==> src/rtl/strobe_gen.sv <==
// strobe_gen: programmable enable-strobe generator.
// After an accepted start, waits `offset` cycles and then emits a one-cycle
// `en` every `interval+1` clocks. It stops after `burst_len` strobes
// (0 = run until stopped), or when `stop` or `rst` is seen.
module strobe_gen #(
    parameter int CNT_W   = 16,
    parameter int BURST_W = 16
) (
    input  logic               clk,
    input  logic               rst,
    input  logic               start,
    input  logic               stop,
    input  logic [CNT_W-1:0]   interval,
    input  logic [CNT_W-1:0]   offset,
    input  logic [BURST_W-1:0] burst_len,
    output logic               en,
    output logic               busy,
    output logic               done,
    output logic [BURST_W-1:0] pulse_cnt
);

    typedef enum logic [1:0] {
        IDLE  = 2'd0,
        DELAY = 2'd1,
        RUN   = 2'd2
    } state_t;

    state_t             state_q, state_d;
    logic [CNT_W-1:0]   cnt_q,   cnt_d;
    logic [CNT_W-1:0]   ival_q,  ival_d;
    logic [CNT_W-1:0]   off_q,   off_d;
    logic [BURST_W-1:0] blen_q,  blen_d;
    logic [BURST_W-1:0] pcnt_q,  pcnt_d;
    logic               en_q,    en_d;
    logic               busy_q,  busy_d;
    logic               done_q,  done_d;

    logic [BURST_W-1:0] pcnt_inc;
    logic               last_strobe;
    logic               delay_end;
    logic               period_end;

    // Helper terms: the strobe about to be emitted is the last one when the
    // incremented count reaches a non-zero burst length.
    always_comb begin
        pcnt_inc    = pcnt_q + BURST_W'(1);
        last_strobe = (blen_q != '0) && (pcnt_inc == blen_q);
        delay_end   = (cnt_q == off_q - CNT_W'(1));
        period_end  = (cnt_q == ival_q);
    end

    // Next-state, counter and output logic. The counter never passes the
    // latched interval, so it cannot wrap even at the all-ones interval.
    always_comb begin
        state_d = state_q;
        cnt_d   = cnt_q;
        ival_d  = ival_q;
        off_d   = off_q;
        blen_d  = blen_q;
        pcnt_d  = pcnt_q;
        en_d    = 1'b0;
        done_d  = 1'b0;

        case (state_q)
            IDLE: begin
                // stop blocks a start in the same cycle.
                if (start && !stop) begin
                    ival_d  = interval;
                    off_d   = offset;
                    blen_d  = burst_len;
                    cnt_d   = '0;
                    pcnt_d  = '0;
                    state_d = (offset != '0) ? DELAY : RUN;
                end
            end
            DELAY: begin
                if (stop) begin
                    cnt_d   = '0;
                    state_d = IDLE;
                end else if (delay_end) begin
                    cnt_d   = '0;
                    state_d = RUN;
                end else begin
                    cnt_d = cnt_q + CNT_W'(1);
                end
            end
            RUN: begin
                // stop beats a strobe or done due in the same cycle.
                if (stop) begin
                    cnt_d   = '0;
                    state_d = IDLE;
                end else if (period_end) begin
                    cnt_d  = '0;
                    en_d   = 1'b1;
                    pcnt_d = pcnt_inc;
                    if (last_strobe) begin
                        done_d  = 1'b1;
                        state_d = IDLE;
                    end
                end else begin
                    cnt_d = cnt_q + CNT_W'(1);
                end
            end
            default: begin
                cnt_d   = '0;
                state_d = IDLE;
            end
        endcase

        busy_d = (state_d != IDLE);
    end

    // State and output registers.
    always_ff @(posedge clk) begin
        if (rst) begin
            state_q <= IDLE;
            cnt_q   <= '0;
            ival_q  <= '0;
            off_q   <= '0;
            blen_q  <= '0;
            pcnt_q  <= '0;
            en_q    <= 1'b0;
            busy_q  <= 1'b0;
            done_q  <= 1'b0;
        end else begin
            state_q <= state_d;
            cnt_q   <= cnt_d;
            ival_q  <= ival_d;
            off_q   <= off_d;
            blen_q  <= blen_d;
            pcnt_q  <= pcnt_d;
            en_q    <= en_d;
            busy_q  <= busy_d;
            done_q  <= done_d;
        end
    end

    assign en        = en_q;
    assign busy      = busy_q;
    assign done      = done_q;
    assign pulse_cnt = pcnt_q;

endmodule

==> config.mk <==
export PLATFORM = asap7
export DESIGN_NAME = strobe_gen
export DESIGN_NICKNAME = d
export VERILOG_FILES = /design/src/rtl/strobe_gen.sv
export SDC_FILE = /design/constraint.sdc
export NUM_CORES = 1
export LEC_CHECK = 0
export ABC_AREA = 1
export BUFFER_PORTS_ARGS = -buffer_cell BUFx2_ASAP7_75t_R
export CELL_PAD_IN_SITES_DETAIL_PLACEMENT = 1
export CELL_PAD_IN_SITES_GLOBAL_PLACEMENT = 2
export CORE_AREA = 1 1 17.8 18
export CORNER = TC
export DETAILED_ROUTE_END_ITERATION = 10
export DIE_AREA = 0 0 18.8 19
export PLACE_DENSITY = 0.79
export RECOVER_POWER = 100
export REMOVE_ABC_BUFFERS = 1
export SYNTH_ARGS = -nofsm -noshare
export SYNTH_HDL_FRONTEND = slang
export SYNTH_SLANG_ARGS = --single-unit
==> constraint.sdc <==
# times in ps, capacitances in fF
create_clock -name clk -period 316 [get_ports clk]
set_input_delay 47.4 -clock clk [delete_from_list [all_inputs] [get_ports clk]]
set_output_delay 47.4 -clock clk [all_outputs]
set_load 0.5 [all_outputs]
# --- After elaboration in Yosys (flattened, before gate mapping) ---
# Index checks and enable logic that the tools add are counted.
word_totals:
  reg_bits: 85
  inputBits: 52
  elab_cells: 53
classes:
  add_sub_neg: 3
  eq_ne: 8
  mux: 19
  n_bitwise: 2
  n_reduce_logical: 12
ops:
  columns: ["operator", "n"]
  rows:
  - ["$mux 16", 7]
  - ["$eq 16x16->1", 3]
  - ["$pmux 16 s3", 1]
  - ["$add 16x1->16 const B", 2]
  - ["$pmux 16 s2", 1]
  - ["$reduce_bool 16->1", 2]
  - ["$sub 16x1->16 const B", 1]
  - ["$mux 2", 7]
  - ["$ne 2x2->1 const B", 3]
  - ["$pmux 2 s3", 1]
  - ["$reduce_and 4->1", 1]
  - ["$reduce_bool 2->1", 2]
  - ["$reduce_or 4->1", 1]
  - ["$reduce_or 3->1", 1]
  - ["$eq 2x1->1 const B", 1]
  - ["$eq 2x2->1 const B", 1]
  - ["$logic_and 1x1->1", 2]
  - ["$logic_not 2->1", 1]
  - ["$mux 1", 2]
  - ["$not 1->1", 2]
  - ["$reduce_and 2->1", 1]
  - ["$logic_not 1->1", 1]

# --- Depth between registers and ports, before layout ---
# Gate-level depths: netlist (run 1).
depth:
  ltp_word: 8
  ltp_mapped: 14

# --- Worst setup path before layout (run 1) ---
# OpenSTA, ideal clock, no wires.
synth_timing:
  kind: "register to register"
  startpoint: "register off_q[1]"
  endpoint: "register cnt_q[10]"
  t_arrival_ps: 344.0
  slack_ps: -49.5
  path_stages_with_launch: 13
  synth_period_minus_slack_ps: 365.5
  path_cell_list: "DFFHQNx1 NAND2x2 NOR2x2 NAND3x1 AND3x1 NOR2x1 NAND2x1 NOR2x1 AND2x2 AOI21x1 BUFx6f OAI21x1 AOI21x1"
synth_between:
  elab_chain_len: 5
synth_rtl:
  columns: ["item", "line", "rtl"]
  rows:
  - ["start, declared", "31", "logic [CNT_W-1:0] off_q, off_d;"]
  - ["start signal, assigned", "119", "off_q <= '0;"]
  - ["start signal, assigned", "129", "off_q <= off_d;"]
  - ["$sub 16x1->16", "48", "delay_end = (cnt_q == off_q - CNT_W'(1));"]
  - ["$eq 16x16->1", "48", null]
  - ["$mux 16", "80", "end else if (delay_end) begin"]
  - ["$mux 16", "77", "if (stop) begin"]
  - ["$pmux 16 s3", "64", "case (state_q)"]
  - ["end signal, assigned", "127", "cnt_q <= cnt_d;"]
  - ["end, declared", "29", "logic [CNT_W-1:0] cnt_q, cnt_d;"]
# No other way between the ends.
# A chain may end at the register's enable or synchronous reset.

# --- Worst setup path in the final report (run 1) ---
layout_timing:
  startpoint: "register off_q[0]"
  endpoint: "register cnt_q[9]"
# The elaborated chain is that of the path after synthesis.

==> results of run 1 <==
## layout make-up
class,instances,area [um2]
clock buffers,13,1.88
clock inverters,3,0.248
fillers,1741,175
inverters,88,3.98
multi-input cells,480,53.6
flip-flops and latches,85,24.8
well taps,124,3.62
repair buffers,205,17.2
## per-stage QoR
step,cells,setup slack [ps],hold slack [ps],utilization,area [um2]
CTS,985,-34.4,0.00987,0.370,104
global placement,957,-31.0,75.0,0.357,100
detailed placement,957,-37.4,75.3,0.357,100
floorplan,651,-337,42.1,-,81.1
finish,998,-37.3,3.94,0.375,105
global route,998,-51.5,0.207,0.375,105
## layer usage
metal	share of wire	wire length, um
M2	0.40	775
M3	0.52	989
M4	0.049	94
M5	0.031	59
M6	0	0
M7	0	0
## synthesized netlist by cell type, types with 2 or more instances
cell      number
NOR3x1        11
AO21x1        17
BUFx2         26
OA211x2       28
XNOR2x2        4
OA21x2        48
AND3x1        28
AOI21x1       35
NAND3x1       22
OR4x1          4
OR2x2          3
AND2x2        19
OR3x1          6
INVx2          2
XOR2x2        47
XOR2x1         2
DFFHQNx1      85
AND4x1         4
NOR2x1        64
BUFx3          2
NOR2x2         2
NAND2x1       95
INVx1         86
OAI21x1       33
NAND2x2        3
NAND3x2        2
## critical path: stages (launching register included)
cell,delay (ps)
DFFHQNx1,65
NAND2x2,34
BUFx3,29
OAI21x1,11
NAND2x1,18
XOR2x1,25
NOR3x1,18
NAND2x1,15
NOR2x1,15
AND2x2,22
AOI21x1,28
BUFx6f,31
OAI21x1,12
AOI21x1,12
## cells by family (layout without fill, tap and decap cells)
family                    count (synthesis)  after routing  synth area share
AOI/OAI and AO/OA                       161            161             0.211
xor gates and xnor gates                 53             53             0.102
and+or+nand+nor                         264            266             0.316
buffers and inverters                   118            309            0.0744
DFF                                      85             85             0.297
## what timing repair did
item	4_1_cts	5_1_grt
setup buffers	3	3
pin swaps	7	18
hold endpoints to repair	7	9
hold buffers	7	9
gates resized for setup	10	16
endpoints found under the setup margin	36	30
gates cloned	2	1
## sequential cells by signal (all words and copies together), names as in the netlist
signal and flops:
en 1, pulse_cnt 16, blen_q 16, state_q 2, busy 1, cnt_q 16
off_q 16, done 1, ival_q 16
## final timing paths
path                                             start                endpoint  slack (ps)  cells after the start
worst max-delay path             off_q[0]$_SDFFE_PP0P_   cnt_q[9]$_SDFFE_PP0P_         -37                     13
worst min-delay path                        offset[14]  off_q[14]$_SDFFE_PP0P_           4                      2
worst max register to register   off_q[0]$_SDFFE_PP0P_   cnt_q[9]$_SDFFE_PP0P_         -37                     13
worst min register to register  ival_q[0]$_SDFFE_PP0P_  ival_q[0]$_SDFFE_PP0P_          85                      2
## power breakdown
part	total, uW	leakage (uW)	switching [uW]	internal, uW
registers	347	0.0189	13.9	333
logic	199	0.0819	98.1	100
clock network	238	0.00282	119	119
==> results_tabular.tex, run 1 <==
\begin{tabular}{lr}
\hline
Metric & Value \\
\hline
\multicolumn{2}{l}{\textbf{Global route}} \\
\quad Gr usage total & 0.0669 \\
\quad Wire length of the first global-routing pass & 3020 um \\
\quad M4 GRT Util & 0.0168 \\
\quad Maximum number of pins on one net before global-route repair & 77 \\
\quad M3 track demand over resource in global routing & 0.143 \\
\quad Via count of the first global-routing pass & 6119 \\
\quad GRT overflow & 0 \\
\quad Gr busiest metal & M2 \\
\quad M2 Use GR & 0.146 \\
\multicolumn{2}{l}{\textbf{Placed design}} \\
\quad Count of input and output buffers & 70 \\
\quad Global placer's final weighted congestion & between 0.5 and 0.6 \\
\quad Estimated wirelength of the detail-placed design & 1500 um \\
\multicolumn{2}{l}{\textbf{Clock tree}} \\
\quad Clock sink count & 85 \\
\quad Source-to-sink clock delay at the later pin of the worst-skew pair & 67 ps \\
\quad \# H-tree levels & 3 \\
\quad TritonCTS Buffers & 9 \\
\quad Reg clk slew, reported paths & 27 ps \\
\quad Clock tree from TritonCTS & done \\
\quad CTS Root Cell & BUFx4 \\
\quad CTS Buffer Depth & 2 \\
\multicolumn{2}{l}{\textbf{Floorplan}} \\
\quad Overall die area & $\sim$360 um2 \\
\quad Die Height & 19 um \\
\quad \# rows & 62 \\
\quad I/O pin cnt & 71 \\
\quad Overall die width & 18.8 um \\
\quad Initial standard-cell utilization of the core & 0.298 \\
\quad Area of the core & 280 um2 \\
\multicolumn{2}{l}{\textbf{Finish}} \\
\quad Area delta synth->final & 26.1\% \\
\quad Commonest non-fill, non-tap cell in the layout & BUFx2 \\
\quad Most used cells in the layout excluding fill and tap cells & BUFx2 (98), BUFx3 (95), NAND2x1 (94) \\
\quad Total inserted antenna cells & 0 \\
\quad Net total in the final layout & 921 \\
\quad Layout cell share with drive strength beyond 1 & 0.450 \\
\multicolumn{2}{l}{\textbf{Synth}} \\
\quad Synthesis Warnings & 1 \\
\quad Post-synth cell types & 29 \\
\quad \#FFs+latches synth & 85 \\
\quad Summed instance area of the synthesized netlist & between 80 and 90 um2 \\
\quad Largest area contributor in the synthesized netlist & DFFHQNx1 \\
\quad Post-synthesis instance total & 681 \\
\quad Async S/R FF share, synth & 0 \\
\quad Mean instance size in the synthesized netlist & 0.123 um2 \\
\quad Post-synth top flop & DFFHQNx1 \\
\quad Share of the synthesized area in the top cell type & 0.297 \\
\quad Most area-consuming cells after synthesis & DFFHQNx1 (30\%), NAND2x1 (10\%), XOR2x2 (9.0\%), NOR2x1 (6.7\%), OA21x2 (5.9\%) \\
\quad Sequential-to-total area share from yosys stat & 0.297 \\
\multicolumn{2}{l}{\textbf{STA}} \\
\quad Final number of max-transition violations & 0 \\
\quad Setup Viol. Count Final & 19 \\
\quad Clock skew after layout & 5.39 ps \\
\quad Max transition margin & 0.456 \\
\quad Worst slew pin tran & approximately 170 ps \\
\quad Fmax & between 2 and 3 GHz \\
\quad Final min period & 353 ps \\
\quad Portion of the clock cycle consumed by the worst path in the final layout & 1.12 \\
\quad RSZ-0062 raised after global routing & true \\
\quad Number of failing hold endpoints at the final stage & 0 \\
\quad Setup Total Neg Slack & -602 ps \\
\quad PnR worst setup slack & -37.3 ps \\
\multicolumn{2}{l}{\textbf{Power and ir drop}} \\
\quad Pwr per Cell Area & 7450 mW/mm2 \\
\quad Peak VDD IR & $\sim$2.4 mV \\
\quad Post-layout total power & 784 uW \\
\quad Leak Pwr & a little over 0.1 uW \\
\multicolumn{2}{l}{\textbf{Route}} \\
\quad Count of vias placed by the detailed router & 6140 \\
\quad Via count normalized by instance count & 6.15 \\
\quad Total DRC errors in the routed layout & 0 \\
\quad Routed Wire Length & 1920 um \\
\quad Antenna-violating nets left & 0 \\
\quad DR iter-0 viols & about 80 \\
\quad Average wire per standard cell & 1.92 um \\
\quad Count of TritonRoute iterations in the first routing pass & 4 \\
\multicolumn{2}{l}{\textbf{Setup path}} \\
\quad Capturing element type of the critical path & flop \\
\quad Kind of critical path & reg -> reg \\
\quad Endpoint required time on the critical path & 368 ps \\
\quad Maximum fanout along the worst path & 7 \\
\quad Worst Setup Start Kind & flop \\
\quad Worst Path Arrival & 405 ps \\
\multicolumn{2}{l}{\textbf{Hold path}} \\
\quad Worst hold path type & in -> reg \\
\multicolumn{2}{l}{\textbf{Status}} \\
\quad Failing checks & negative setup slack \\
\quad Run status & complete, but fails checks \\
\multicolumn{2}{l}{\textbf{Run}} \\
\quad MaxCap Viol Count & 0 \\
\hline
\end{tabular}
No activity file was read; power rests on OpenSTA's default activity.
==> run 2: changes to the inputs <==
- SETUP_SLACK_MARGIN: not set -> 30.0
==> run 2 against run 1 <==
Effect of this change:
- the run still ends with negative setup slack unresolved
- die area unchanged
- count of clock-buffer cells in the layout unchanged
- fmax up 0.14%
- global-route usage up 0.064 points
- clock power about the same
- critical endpoint unchanged
- via count down 0.34%
- combinational power about the same
- setup slack better by 0.50 ps
==> results_tabular.tex, run 2 (synthesis results as in run 1) <==
\begin{tabular}{lr}
\hline
Metric & Value \\
\hline
\multicolumn{2}{l}{\textbf{Status}} \\
\quad Run status & complete, but fails checks \\
\quad Failing checks & negative setup slack \\
\multicolumn{2}{l}{\textbf{Floorplan}} \\
\quad I/O pin cnt & 71 \\
\quad Initial standard-cell utilization of the core & 0.298 \\
\quad \# rows & 62 \\
\quad Area of the core & 280 um2 \\
\quad Overall die area & 357 um2 \\
\quad Overall die width & 18.8 um \\
\quad Die Height & 19 um \\
\multicolumn{2}{l}{\textbf{STA}} \\
\quad Final number of max-transition violations & 0 \\
\quad Number of failing hold endpoints at the final stage & 0 \\
\quad Final min period & 353 ps \\
\quad Portion of the clock cycle consumed by the worst path in the final layout & 1.12 \\
\quad Max transition margin & 0.449 \\
\quad PnR worst setup slack & -36.8 ps \\
\quad RSZ-0062 raised after global routing & true \\
\quad Fmax & around 2.8 GHz \\
\quad Minimum hold slack & 3.86 ps \\
\quad Clock skew after layout & 5.22 ps \\
\quad Worst slew pin tran & 176 ps \\
\quad Setup Viol. Count Final & 24 \\
\multicolumn{2}{l}{\textbf{Hold path}} \\
\quad Worst Hold Path Cells & 2 \\
\quad Min-Delay Endpoint & off\_q[14]\$\_SDFFE\_PP0P\_ \\
\quad Worst hold path type & in -> reg \\
\quad Hold Path Origin & offset[14] \\
\multicolumn{2}{l}{\textbf{Clock tree}} \\
\quad CTS Buffer Depth & 2 \\
\quad Clock sink count & 85 \\
\quad Reg clk slew, reported paths & 27 ps \\
\quad \# H-tree levels & 3 \\
\quad TritonCTS Buffers & 9 \\
\quad CTS Root Cell & BUFx4 \\
\quad Source-to-sink clock delay at the later pin of the worst-skew pair & 67 ps \\
\quad Clock tree from TritonCTS & done \\
\multicolumn{2}{l}{\textbf{Power and ir drop}} \\
\quad Sequential share of power & 0.442 \\
\quad Peak VDD IR & 2.40 mV \\
\quad Leak Pwr & 0.105 uW \\
\quad Net Switching & 232 uW \\
\quad Sw frac & 0.295 \\
\quad Relative contribution of the clock network to total power & 0.304 \\
\quad Pwr per Cell Area & 7430 mW/mm2 \\
\quad Part of the power in combinational logic & 0.255 \\
\quad Internal Power & 554 uW \\
\multicolumn{2}{l}{\textbf{Setup path}} \\
\quad Worst Path Arrival & 405 ps \\
\quad Slowest cell on the critical path & DFFHQNx1 \\
\quad Crit Reg-Reg Startpoint & off\_q[0]\$\_SDFFE\_PP0P\_ \\
\quad Cells traversed along the worst timing path & NAND2x2 -> BUFx3 -> OAI21x1 -> NAND2x1 -> XOR2x1 -> NOR3x1 -> NAND2x1 -> NOR2x1 -> AND2x2 -> AOI21x1 -> BUFx6f -> OAI21x1 -> AOI21x1 \\
\quad Critical path launch point & off\_q[0]\$\_SDFFE\_PP0P\_ \\
\quad Capturing element type of the critical path & flop \\
\quad Maximum fanout along the worst path & 7 \\
\quad Count of cells along the worst register-to-register path & 13 \\
\quad Gate family responsible for the most delay along the worst path & simple AND/OR/NAND/NOR gates \\
\quad Capturing point of the worst reg2reg path & cnt\_q[9]\$\_SDFFE\_PP0P\_ \\
\quad Kind of critical path & reg -> reg \\
\quad Stage delay of the slowest cell on the critical path & about 65 ps \\
\quad FF-to-FF setup slack & -37 ps \\
\quad Endpoint required time on the critical path & 368 ps \\
\quad Worst Setup Start Kind & flop \\
\quad Buffers and inverters on the worst path & 2 \\
\multicolumn{2}{l}{\textbf{Route}} \\
\quad DR iter-0 viols & 83 \\
\quad Routed Wire Length & slightly below 2000 um \\
\quad Via count normalized by instance count & 6.11 \\
\quad Average wire per standard cell & 1.93 um \\
\quad Antenna-violating nets left & 0 \\
\quad Count of vias placed by the detailed router & 6119 \\
\quad Total DRC errors in the routed layout & 0 \\
\quad Count of TritonRoute iterations in the first routing pass & 4 \\
\multicolumn{2}{l}{\textbf{Global route}} \\
\quad Wire length of the first global-routing pass & 3050 um \\
\quad Via count of the first global-routing pass & 6173 \\
\quad Gr usage total & 0.0675 \\
\quad GRT overflow & 0 \\
\quad Maximum number of pins on one net before global-route repair & 77 \\
\multicolumn{2}{l}{\textbf{Finish}} \\
\quad Area of the multi-input gates & 53.7 um2 \\
\quad Register area & 24.8 um2 \\
\quad Filler cells & between 1500 and 2000 \\
\quad Total inserted antenna cells & 0 \\
\quad Layout cell share with drive strength beyond 1 & 0.455 \\
\quad Area delta synth->final & 26.7\% \\
\quad Commonest non-fill, non-tap cell in the layout & BUFx2 \\
\quad Net total in the final layout & 924 \\
\quad Most used cells in the layout excluding fill and tap cells & BUFx2 (98), BUFx3 (97), NAND2x1 (94) \\
\multicolumn{2}{l}{\textbf{Placed design}} \\
\quad Count of input and output buffers & 70 \\
\quad Post-Place Worst Slack & -37.4 ps \\
\quad Global placer's final weighted congestion & 0.529 \\
\quad Estimated wirelength of the detail-placed design & 1500 um \\
\multicolumn{2}{l}{\textbf{Run}} \\
\quad MaxCap Viol Count & 0 \\
\hline
\end{tabular}
==> run 2: layout make-up <==
class	instances	share of cell area
Sequential cell	85	0.234
Multi-Input combinational cell	480	0.508
Tap cell	124	0.0342
Inverter	88	0.0376
Timing Repair Buffer	208	0.165
Clock buffer	13	0.0178
Clock inverter	3	0.00234
==> run 2: layer usage <==
layer	part of all wire	routed length [um]	up-vias	GRT usage
M2	0.40	782	3320	0.147
M5	0.030	59	0	0.0171
M4	0.046	89	52	0.0167
M3	0.52	1000	167	0.146
M6	0	0	0	0
M7	0	0	-	0
M1	-	-	2580	-
==> run 2: stage by stage <==
step	std cells	total power, uW	utilization	setup TNS (ps)	cell area, um2
after global routing	1001	811	0.377	-982	106
after detailed placement	957	552	0.357	-697	100
after global placement	957	551	0.357	-551	100
after CTS	988	789	0.374	-555	105
final	1001	786	0.377	-602	106
after floorplan	651	499	-	-14779	81.1
==> run 2: what timing repair did <==
item,4_1_cts,5_1_grt
setup buffers,6,3
gates cloned,2,1
hold buffers,7,9
resized for setup,24,4
hold endpoints to repair,7,9
pin swaps,10,9
setup endpoints to repair,36,36
==> run 2: power groups by stage <==
stage               logic, uW  clock network, uW  registers [uW]
floorplan                 138                  0             361
global placement          190                  0             361
detailed placement        191                  0             361
CTS                       198                243             348
global route              210                252             348
finish                    200                239             347
==> run 2: worst max path at each step <==
stage | end | slack, ps | depth (start not counted)
global placement | cnt_q[12]$_SDFFE_PP0P_ | -31 | 13
finish | cnt_q[9]$_SDFFE_PP0P_ | -37 | 13
CTS | cnt_q[11]$_SDFFE_PP0P_ | -34 | 13
global route | cnt_q[9]$_SDFFE_PP0P_ | -52 | 13
detailed placement | cnt_q[11]$_SDFFE_PP0P_ | -37 | 13
floorplan | pulse_cnt[0]$_SDFFE_PP0P_ | -337 | 9
